**src/rtl/dm_rx_packet_writer.sv**
```systemverilog
// Receive-side packet writer: decodes [base][length][payload...] words from the
// photonic receiver and streams the payload into data_memory at consecutive addresses.
module dm_rx_packet_writer #(
    parameter int DATA_WIDTH = 8,
    parameter int ADDR_WIDTH = 8
) (
    input  logic                  clk,
    input  logic                  reset_n,
    input  logic                  rx_valid,
    input  logic [DATA_WIDTH-1:0] rx_data,
    output logic                  rx_ready,
    input  logic                  core_hold,
    output logic                  memory_write_enable,
    output logic [ADDR_WIDTH-1:0] address_rw,
    output logic [DATA_WIDTH-1:0] data_in,
    output logic                  busy,
    output logic                  pkt_done,
    output logic                  pkt_wrapped,
    output logic [7:0]            pkt_count
);

    typedef enum logic [1:0] {
        S_ADDR,
        S_LEN,
        S_DATA
    } state_t;

    localparam logic [ADDR_WIDTH-1:0] ADDR_ONE = ADDR_WIDTH'(1);
    localparam logic [DATA_WIDTH-1:0] DATA_ONE = DATA_WIDTH'(1);

    state_t                  state_q, state_d;
    logic [ADDR_WIDTH-1:0]   wr_ptr_q, wr_ptr_d;
    logic [DATA_WIDTH-1:0]   remaining_q, remaining_d;
    logic                    wrap_q, wrap_d;
    logic                    done_d, wrapped_d;
    logic                    accept;

    assign rx_ready   = !core_hold;
    assign accept     = rx_valid && rx_ready;
    assign address_rw = wr_ptr_q;
    assign data_in    = rx_data;
    assign busy       = (state_q != S_ADDR);

    always_ff @(posedge clk or negedge reset_n) begin
        if (!reset_n) begin
            state_q <= S_ADDR;
        end else begin
            state_q <= state_d;
        end
    end

    always_comb begin
        state_d             = state_q;
        wr_ptr_d            = wr_ptr_q;
        remaining_d         = remaining_q;
        wrap_d              = wrap_q;
        done_d              = 1'b0;
        wrapped_d           = 1'b0;
        memory_write_enable = 1'b0;
        case (state_q)
            S_ADDR: begin
                if (accept) begin
                    wr_ptr_d = rx_data[ADDR_WIDTH-1:0];
                    wrap_d   = 1'b0;
                    state_d  = S_LEN;
                end
            end
            S_LEN: begin
                if (accept) begin
                    if (rx_data == '0) begin
                        state_d   = S_ADDR;
                        done_d    = 1'b1;
                        wrapped_d = wrap_q;
                    end else begin
                        remaining_d = rx_data;
                        state_d     = S_DATA;
                    end
                end
            end
            S_DATA: begin
                memory_write_enable = accept;
                if (accept) begin
                    wr_ptr_d    = wr_ptr_q + ADDR_ONE;
                    remaining_d = remaining_q - DATA_ONE;
                    if (wr_ptr_q == '1) begin
                        wrap_d = 1'b1;
                    end
                    // A wrap caused by the final word must still be reported with this packet.
                    if (remaining_q == DATA_ONE) begin
                        state_d   = S_ADDR;
                        done_d    = 1'b1;
                        wrapped_d = wrap_d;
                    end
                end
            end
            default: begin
                state_d = S_ADDR;
            end
        endcase
    end

    always_ff @(posedge clk or negedge reset_n) begin
        if (!reset_n) begin
            wr_ptr_q    <= '0;
            remaining_q <= '0;
            wrap_q      <= 1'b0;
            pkt_done    <= 1'b0;
            pkt_wrapped <= 1'b0;
            pkt_count   <= '0;
        end else begin
            wr_ptr_q    <= wr_ptr_d;
            remaining_q <= remaining_d;
            wrap_q      <= wrap_d;
            pkt_done    <= done_d;
            pkt_wrapped <= wrapped_d;
            if (done_d) begin
                pkt_count <= pkt_count + 8'd1;
            end
        end
    end

endmodule

```
**config.mk**
```make
export PLATFORM = ihp-sg13g2
export DESIGN_NAME = dm_rx_packet_writer
export DESIGN_NICKNAME = d
export VERILOG_FILES = /design/src/rtl/dm_rx_packet_writer.sv
export SDC_FILE = /design/constraint.sdc
export NUM_CORES = 1
export LEC_CHECK = 0
export ABC_CLOCK_PERIOD_IN_PS = 3250
export BUFFER_PORTS_ARGS = -buffer_cell sg13g2_buf_2
export CAP_MARGIN = 10
export CORE_MARGIN = 20
export CORE_UTILIZATION = 50
export DETAILED_ROUTE_END_ITERATION = 7
export GPL_ROUTABILITY_DRIVEN = 0
export PLACE_DENSITY_LB_ADDON = 0.05
export RECOVER_POWER = 50
export SKIP_LAST_GASP = 1
export SYNTH_ARGS = -nofsm -noshare
export SYNTH_HDL_FRONTEND = slang
export SYNTH_SLANG_ARGS = --single-unit
```
**constraint.sdc**
```tcl
create_clock -name clk -period 3.25 [get_ports clk]
set_clock_uncertainty 0.1 [all_clocks]
set_input_delay 0.1625 -clock clk [delete_from_list [all_inputs] [get_ports clk]]
set_output_delay 0.1625 -clock clk [all_outputs]
set_load 0.1 [all_outputs]
```
# Yosys cells after proc, flatten, opt, wreduce, memory -nomap -nowiden
# Index checks and enable logic that the tools add are counted.
dict set report classes {
  n_addsub 3
  eq_ne 9
  muxes 28
  reduce_logical 10
}
# cell n
set op_table {}
lappend op_table {{$mux W8} 5}
lappend op_table {{$pmux W8 S2} 2}
lappend op_table {{$add A8 B1 Y8 const B} 2}
lappend op_table {{$mux W1} 12}
lappend op_table {{$mux W2} 5}
lappend op_table {{$ne A2 B2 Y1 const B} 5}
lappend op_table {{$eq A8 B1 Y1 const B} 1}
lappend op_table {{$eq A8 B8 Y1 const B} 1}
lappend op_table {{$logic_not A8 Y1} 1}
lappend op_table {{$reduce_and A4 Y1} 2}
lappend op_table {{$sub A8 B1 Y8 const B} 1}
lappend op_table {{$pmux W1 S2} 3}
lappend op_table {{$pmux W2 S3} 1}
lappend op_table {{$reduce_bool A2 Y1} 3}
lappend op_table {{$reduce_and A3 Y1} 1}
lappend op_table {{$eq A2 B1 Y1 const B} 1}
lappend op_table {{$eq A2 B2 Y1 const B} 1}
lappend op_table {{$logic_not A2 Y1} 1}
lappend op_table {{$logic_and A1 B1 Y1} 1}
lappend op_table {{$logic_not A1 Y1} 1}
dict set report totals {
  register_bits 29
  in_bits 12
  out_inout_bits 29
  elab_cells 57
}

# Logic depth before layout (Yosys ltp)
# Gate-level depths: netlist (run 1).
dict set report depth {
  word_depth 5
  depth_mapped 7
  ltp_nobuf 6
}

# Worst setup path after synthesis (run 1)
# OpenSTA, ideal clock, no wires.
dict set report synth_path {
  path_kind {reg-to-reg}
  start {register state_q[1]}
  end {register pkt_count[2]}
  setup_ns 0.139
  t_arrival_ns 1.273
  required_time_ns 3.011
  path_slack_ns 1.739
  path_stages_with_launch 8
  n_path_buf 1
  period_less_slack_ns 1.511
  path_cell_list {dfrbpq_1 > buf_8 > nor2b_2 > nand2_2 > inv_1 > a22oi_1 > nand3b_1 > xnor2_1}
}
dict set report synth_between {
  elab_chain_len 2
  elab_cells_between_ends 3
  cone_classes {2 x eq/ne; 1 x mux}
}
# item line_no
set synth_rtl {}
lappend synth_rtl {{start: declaration} 31} ;# state_t state_q, state_d;
lappend synth_rtl {{start signal: assignment} 48} ;# state_q <= state_d;
lappend synth_rtl {{$eq A2 B2 Y1 / $eq A2 B1 Y1 (equally long branches)} 60} ;# case (state_q)
lappend synth_rtl {{$pmux W1 S2 *} 60}
lappend synth_rtl {{end signal: assignment} 117} ;# pkt_count <= pkt_count + 8'd1;
lappend synth_rtl {{end: declaration} 19} ;# output logic [7:0] pkt_count
# Mark *: on every way between the ends. The rest lies on a longest branch, timed or not.
# A chain may end at the register's enable or synchronous reset.

# Worst setup path after layout (run 1)
dict set report layout_path {
  start {register state_q[1]}
  end {register pkt_count[7]}
}
# Same word-level chain as after synthesis.

==> impl_results.md, run 1 <==
* Status: completed
* Die X at 117 um
* Placed wire-length estimate at 4.52 mm
* Initial core utilization at 53.6%
* FILL cells at 317
* Arrival time worst endpoint at 1.43 ns
* Layout area overhead at 14.6%
* Max-fanout violation count at 0
* Inserted Clock Buffers at 9
* Final routed wire length divided by cell count at 24.7 um
* Metal4 Wirelength at 170 um
* Post-cts repair resize count at 0
* CP startpoint kind: flop
* Post-Syn Area per Cell at 16.0 um2
* Yosys top cell by area: dfrbpq_1
* Antenna-violating nets left at 0
* Final Hold Viols at 0
* Slew Viols, Final at 0
* Routed Metal2 length at 3.08 mm
* Commonest non-fill, non-tap cell in the layout: dfrbpq_1
* Setup bufs post-CTS at 0
* Vias per cell at 6.21
* CTS Hold Bufs at 0
* Wirelength, routed at 5.74 mm
* HP Class: in2reg
* Register area share after synthesis at 48.4%
* Setup CP Type: reg2reg
* Synth Register Bits at 29
* Final #Nets at 243
* Die ar. at 0.0136 mm2
* Layout cell share with drive strength beyond 1 at 20.3%
* # DRC at 0
* Top cell type's share of synthesized area at 48.4%
* Metal3 WL at 2.49 mm
* Reg2reg setup slack at 1.81 ns
* Pwr per Cell Area at 423 mW/mm2
* Worst-Skew Late Latency at 0.22 ns
* Buffers on Ports at 40
* Critical Path RT at 3.24 ns
* Most frequent cells in the layout: dfrbpq_1, buf_2, o21ai_1
* Drt pass-1 iters at 4
* Die Y at 117 um
* Synth unique cells at 34
* Worst-margin pin slew at 0.433 ns
* Synth top area cells: dfrbpq_1, o21ai_1, a21oi_1
* FMAX at 696 MHz
* Initial antenna violation count at 0
* CP Max Fanout at 7
* Syn_nets at 196
* Cells after synthesis at 184
* Vias in the first global route at 1,480
* Ys Warns at 1
* Total grt overflow at 0
* Clk slew on worst S/H paths at 0.04 ns
* Longest Clk Path Bufs at 2
* Tot GR Track Use at 6.10%
* Worst setup EP type: flop
* Max-cap violations at 0
* Root Driver: buf_4
* Post-Syn Area at 0.00294 mm2
* Power Total at 1.42 mW
* First-pass GRT wire length at 9.18 mm
* Largest net degree at the start of global routing at 9
* Initial DRC count at 54
* Min cycle time layout at 1.44 ns
* Highest metal used: Metal4
* Htree depth at 3
* Well Taps at 0
* CTS tree: built
* Core ar. at 0.00548 mm2
* RSZ-0062 raised after global routing: no
* Ports at 41
* Finished Cell Area at 0.00337 mm2
* Main synth FF type: dfrbpq_1
* Final worst path period share at 44.2%
* Clock sink count at 29
* P_leak at 144 nW
* Placed inst area at 0.00325 mm2
* Num rows at 19
* Worst IR Drop VDD at 2.56 mV
* N_diodes at 0
* Via count at 1,440
* Slew headroom at 82.7%
* Final count of negative-setup-slack endpoints at 0
* Setup TNS Final at 0 ns
[critical path, cell delays in order, from the launching register on]
cell and delay, ns:
dfrbpq_1 0.22, buf_1 0.16, nand2b_1 0.22, nor3_1 0.14, a22oi_1 0.19, nor4_2 0.16, xor2_1 0.13
[kinds of logic (layout without fill, tap and decap cells)]
family	count (synthesis)	after routing	synth area share [%]
and+or+nand+nor	70	70	24.2
AOI/OAI and AO/OA	51	51	16.9
DFF	29	29	48.4
buffers and inverters	26	74	6.49
xor gates and xnor gates	7	7	3.46
muxes	1	1	0.618
[stage by stage]
step	utilization, %	cells	worst slack [ns]	hold slack, ns
2_1_floorplan	-	184	1.74	0.160
6_report	61.4	232	1.81	0.0529
4_1_cts	61.9	232	1.78	0.0369
3_3_place_gp	59.2	220	1.84	0.168
5_1_grt	61.4	232	1.67	0.0494
3_5_place_dp	59.2	220	1.80	0.168
[layout make-up]
type,count,area [um2],area share [%]
Multi-Input combinational cell,129,1330,39.4
Inverter,13,70.8,2.10
Sequential cell,29,1420,42.2
Clock inverter,3,16.3,0.485
Clock buffer,9,131,3.88
Timing Repair Buffer,49,403,12.0
[registers in the layout, indices dropped and copies added, names as in the netlist]
name         flops
pkt_done         1
pkt_count        8
pkt_wrapped      1
address_rw       8
remaining_q      8
state_q          2
wrap_q           1
[synthesized netlist by cell type, types with 3 or more instances]
| master | number |
|---|---|
| nand4_1 | 5 |
| a221oi_1 | 3 |
| nand3_1 | 7 |
| nor4_2 | 4 |
| a21oi_1 | 16 |
| nor3_1 | 7 |
| and2_1 | 6 |
| nor2_1 | 14 |
| dfrbpq_1 | 29 |
| inv_1 | 13 |
| a22oi_1 | 6 |
| xnor2_1 | 4 |
| buf_1 | 10 |
| xor2_1 | 3 |
| nor2_2 | 3 |
| o21ai_1 | 24 |
| nand2_1 | 8 |
[metal layers]
metal,global-route usage [%],up-vias
Metal1,-,759
Metal2,15.8,644
Metal3,9.42,37
Metal4,0,0
Metal5,0,-
[final timing paths]
path	from	endpoint	cells after the start
setup / recovery	state_q[1]$_DFFE_PN0P_	pkt_count[7]$_DFFE_PN0P_	6
hold / removal	rx_data[5]	address_rw[5]$_DFFE_PN0P_	3
setup reg to reg	state_q[1]$_DFFE_PN0P_	pkt_count[7]$_DFFE_PN0P_	6
hold reg to reg	pkt_count[7]$_DFFE_PN0P_	pkt_count[7]$_DFFE_PN0P_	1
max in group asynchronous	reset_n	pkt_count[4]$_DFFE_PN0P_	3
min in group asynchronous	reset_n	address_rw[3]$_DFFE_PN0P_	1
[power by group]
group,internal (mW),total [mW],switching (mW)
logic,0.131,0.516,0.385
registers,0.630,0.716,0.0866
clock network,0.104,0.191,0.0868
total,0.865,1.42,0.558
Power figures use the tool's default switching activity.
==> run 2, diff against run 1 <==
- ABC_CLOCK_PERIOD_IN_PS: 3250 -> 1300
- CORE_UTILIZATION: 50 -> 49
- clock period: 3.25 -> 1.3 ns (I/O delays scaled with it)
==> impl_results.md, run 2 (synthesis gave the netlist of run 1 again) <==
* Worst setup margin at 0.0575 ns
* Hold slack at -0.00242 ns
* Max-fanout violation count at 0
* Htree depth at 3
* Arrival time worst endpoint at 1.23 ns
* CP Max Fanout at 7
* Die Y at 117 um
* Longest Clk Path Bufs at 2
* Via count at 1,487
* CTS tree: built
* Vias in the first global route at 1,572
* Final routed wire length divided by cell count at 25.1 um
* Layout cell share with drive strength beyond 1 at 19.0%
* Clk slew on worst S/H paths at 0.04 ns
* Clock sink count at 29
* Inserted Clock Buffers at 9
* Crit path buf inv count at 0
* P_leak at 136 nW
* CP startpoint kind: flop
* Ports at 41
* Buffers on Ports at 40
* Initial core utilization at 53.3%
* Hold Path Depth at 3
* Worst-Skew Late Latency at 0.22 ns
* Initial DRC count at 98
* Final worst path period share at 95.6%
* Root Driver: buf_4
* Placed wire-length estimate at 4.77 mm
* FF-to-FF Start: state_q[0]$_DFFE_PN0P_
* Well Taps at 0
* Antenna-violating nets left at 0
* Final #Nets at 259
* Initial antenna violation count at 0
* Wirelength, routed at 6.34 mm
* Worst Hold Launch: rx_data[2]
* Final count of negative-setup-slack endpoints at 0
* Critical-path cell list: nand2b_2, nor3_1, a22oi_1, nor4_2, xor2_1
* Hold EP: remaining_q[2]$_DFFE_PN0P_
* Final Hold Viols at 1
* Num rows at 19
* Slew Viols, Final at 0
* Critical Path RT at 1.29 ns
* Max stage delay cell, worst path: dfrbpq_1
* Most frequent cells in the layout: buf_1, o21ai_1, dfrbpq_1
* N_diodes at 0
* # DRC at 0
* Reg2reg setup slack at 0.06 ns
* Die ar. at 0.0138 mm2
* Vias per cell at 5.90
* Worst setup EP type: flop
* Failing checks: negative hold slack
* Tot GR Track Use at 6.73%
* Commonest non-fill, non-tap cell in the layout: buf_1
* FILL cells at 299
* CP delay by family, top: simple AND/OR/NAND/NOR gates
* HP Class: in2reg
* Pwr per Cell Area at 1010 mW/mm2
* Slew headroom at 83.0%
* Pre-CTS setup slack at 0.0764 ns
* Drt pass-1 iters at 4
* Reg2reg path depth at 5
* Fin util at 65.4%
* Largest net degree at the start of global routing at 9
* Reg2reg end: pkt_count[7]$_DFFE_PN0P_
* Die X at 117 um
* RSZ-0062 raised after global routing: no
* Min cycle time layout at 1.24 ns
* Total grt overflow at 0
* First-pass GRT wire length at 10.2 mm
* Layout area overhead at 22.9%
* Max incr delay on CP at 0.24 ns
* Worst-margin pin slew at 0.427 ns
* Setup CP Type: reg2reg
* Worst IR Drop VDD at 9.90 mV
* Core ar. at 0.00552 mm2
* Max-cap violations at 0
* Status: finished with violations
* FMAX at 805 MHz
-- run 2: cell count changes in the layout (fill, tap and decap cells not counted), sizes merged --
cell	delta
buf	+12
dlygate4sd3	+7
dlygate4sd2	+1
-- run 2: timing repair --
item	4_1_cts	5_1_grt
resized for setup	0	3
hold buffers	8	0
endpoints found under the setup margin	0	8
setup buffers	0	5
hold endpoints to repair	13	0
-- run 2: cell type report --
cell class / count / area (um2) / share of cell area, %
Clock inverter: 3 / 16.3 / 0.452
Timing Repair Buffer: 65 / 599 / 16.6
Inverter: 13 / 72.6 / 2.01
Sequential cell: 29 / 1430 / 39.6
Clock buffer: 13 / 160 / 4.42
Multi-Input combinational cell: 129 / 1330 / 36.9
-- run 2: how the worst max path moves through the flow --
| stage | start | cells past startpoint | to | slack, ns |
|---|---|---|---|---|
| final | state_q[0]$_DFFE_PN0P_ | 5 | pkt_count[7]$_DFFE_PN0P_ | 0.06 |
| after detailed placement | state_q[0]$_DFFE_PN0P_ | 5 | pkt_count[7]$_DFFE_PN0P_ | 0.08 |
| after CTS | rx_data[3] | 7 | pkt_count[7]$_DFFE_PN0P_ | 0.01 |
| after global routing | state_q[0]$_DFFE_PN0P_ | 5 | pkt_count[7]$_DFFE_PN0P_ | 0.0009 |
| after floorplan | state_q[1]$_DFFE_PN0P_ | 7 | pkt_count[2]$_DFFE_PN0P_ | -0.01 |
| after global placement | rx_data[2] | 7 | remaining_q[2]$_DFFE_PN0P_ | 0.13 |
-- run 2: power breakdown --
part           total (mW)  switching [mW]  internal [mW]
Sequential           1.80           0.215           1.59
Clock               0.528           0.234          0.294
Combinational        1.33           0.984          0.346
Total                3.66            1.43           2.23
-- run 2: worst min-delay path: cells and delay by family --
family / cells / cell delay (ns)
buffers and inverters: 1 / 0.08
AO/OA/AOI/OAI: 2 / 0.14
-- run 2: layer usage --
metal / vias up / routed length, um / global-route usage [%]
Metal5: - / 0 / 0
Metal3: 25 / 2810 / 10.4
Metal4: 0 / 93 / 0
Metal1: 796 / - / -
Metal2: 666 / 3430 / 17.4
-- run 2: metrics by stage --
step	setup TNS, ns	cells	instance area (um2)	total power [mW]
after floorplan	-0.0106	184	2950	2.83
after global placement	0	224	3310	3.10
after detailed placement	0	224	3310	3.14
after CTS	0	248	3610	3.69
after global routing	0	252	3610	3.85
final	0	252	3610	3.66
==> run 3, diff against run 2 <==
- CAP_MARGIN: 10 -> unset
- CORE_UTILIZATION: 49 -> 35
- MAX_ROUTING_LAYER: unset -> Metal4
==> impl_results.md, run 3 (synthesis gave the netlist of run 1 again) <==
* # DRC at 0
* Initial core utilization at 37.0%
* Buffers on Ports at 40
* Fin cells at 257
* Hold slack at 0.0170 ns
* Placed wire-length estimate at 5.05 mm
* Via count at 1,512
* Die Y at 132 um
* Max incr delay on CP at 0.22 ns
* Pwr per Cell Area at 1010 mW/mm2
* Max-cap violations at 0
* Most frequent cells in the layout: buf_1, o21ai_1, dfrbpq_1
* Tot GR Track Use at 7.41%
* FMAX at 819 MHz
* Placed inst area at 0.00333 mm2
* Max stage delay cell, worst path: dfrbpq_1
* Well Taps at 0
* Max-fanout violation count at 0
* Layout area overhead at 24.2%
* Final routed wire length divided by cell count at 25.5 um
* Fin util at 46.0%
* Setup CP Type: reg2reg
* Antenna-violating nets left at 0
* Worst-margin pin slew at 0.429 ns
* Finished Cell Area at 0.00365 mm2
* Core ar. at 0.00793 mm2
* CP startpoint kind: flop
* Drt pass-1 iters at 4
* First-pass GRT wire length at 10.0 mm
* CP Max Fanout at 5
* Slew Viols, Final at 0
* Clock sink count at 29
* P_leak at 281 nW
* Status: completed
* Critical Path RT at 1.29 ns
* Largest net degree at the start of global routing at 9
* Slew headroom at 82.9%
* Worst setup EP type: flop
* Critical Path Most Common Cell: nor4_2
* Worst-Skew Late Latency at 0.22 ns
* Final count of negative-setup-slack endpoints at 0
* CTS tree: built
* Root Driver: buf_4
* HP Class: in2reg
* Ports at 41
* Critical-path cell list: nor4_2, and3_2, a22oi_1, nor4_2, xor2_1
* Dpl cells at 229
* Die X at 132 um
* Die ar. at 0.0173 mm2
* Worst IR Drop VDD at 7.34 mV
* RSZ-0062 raised after global routing: no
* Clk slew on worst S/H paths at 0.04 ns
* Layout cell share with drive strength beyond 1 at 20.6%
* Wirelength, routed at 6.56 mm
* Initial antenna violation count at 0
* Arrival time worst endpoint at 1.21 ns
* Htree depth at 3
* Commonest non-fill, non-tap cell in the layout: buf_1
* Final Hold Viols at 0
* N_diodes at 0
* Vias per cell at 5.88
* Vias in the first global route at 1,519
* Longest Clk Path Bufs at 2
* Min cycle time layout at 1.22 ns
* Final worst path period share at 93.9%
* Num rows at 23
* Final #Nets at 264
* Total grt overflow at 0
* Initial DRC count at 62
* Inserted Clock Buffers at 9
[run 3: changes by cell type in the layout (fill, tap and decap cells not counted)]
cell      previous run  this run
and3_1               2         1
buf_1               41        42
buf_4               10         9
and3_2               0         1
nor3_2               1         2
nand2b_1             1         2
nor3_1               7         6
nand2b_2             3         2
buf_2               18        23
[run 3: metal layers]
layer / vias to the layer above / part of all wire [%] / global-route usage (%) / wire (um)
Metal5: - / 0 / - / 0
Metal4: 0 / 1.6 / 0 / 102
Metal3: 22 / 49 / 9.32 / 3250
Metal2: 682 / 49 / 12.3 / 3210
Metal1: 808 / - / - / -
[run 3: final timing paths]
path / endpoint / start / slack (ns) / depth (start not counted)
max: pkt_count[7]$_DFFE_PN0P_ / remaining_q[5]$_DFFE_PN0P_ / 0.08 / 5
max in group asynchronous: address_rw[2]$_DFFE_PN0P_ / reset_n / 0.38 / 3
max reg2reg: pkt_count[7]$_DFFE_PN0P_ / remaining_q[5]$_DFFE_PN0P_ / 0.08 / 5
min reg2reg: pkt_count[7]$_DFFE_PN0P_ / pkt_count[7]$_DFFE_PN0P_ / 0.18 / 1
min: remaining_q[7]$_DFFE_PN0P_ / rx_data[7] / 0.02 / 3
min in group asynchronous: remaining_q[5]$_DFFE_PN0P_ / reset_n / 0.40 / 2
[run 3: final cells by class]
class	count	area, um2
Fill cell	506	4280
Sequential cell	29	1430
Multi-Input combinational cell	129	1330
Timing Repair Buffer	70	637
Clock buffer	13	160
Inverter	13	72.6
Clock inverter	3	16.3
[run 3: what timing repair did]
item | 4_1_cts | 5_1_grt
setup buffers | 0 | 4
hold endpoints to repair | 12 | 1
resized for setup | 0 | 4
hold buffers | 7 | 1
endpoints found under the setup margin | 0 | 6
[run 3: stage by stage]
stage	worst slack [ns]	power (mW)	TNS, ns
global placement	0.109	3.14	0
detailed placement	0.0890	3.15	0
finish	0.0794	3.68	0
CTS	0.00432	3.72	0
global route	0.00317	3.87	0
floorplan	-0.0106	2.83	-0.0106
[run 3: where the power goes]
part	internal [mW]	switching, mW
registers	1.59	0.215
logic	0.360	0.978
clock network	0.294	0.249
[run 3: worst max-delay path, delay by kind of cell (launching register included)]
family | cells | cell delay, ns
DFF | 1 | 0.22
xor gates and xnor gates | 1 | 0.14
and+or+nand+nor | 3 | 0.50
AOI/OAI and AO/OA | 1 | 0.13
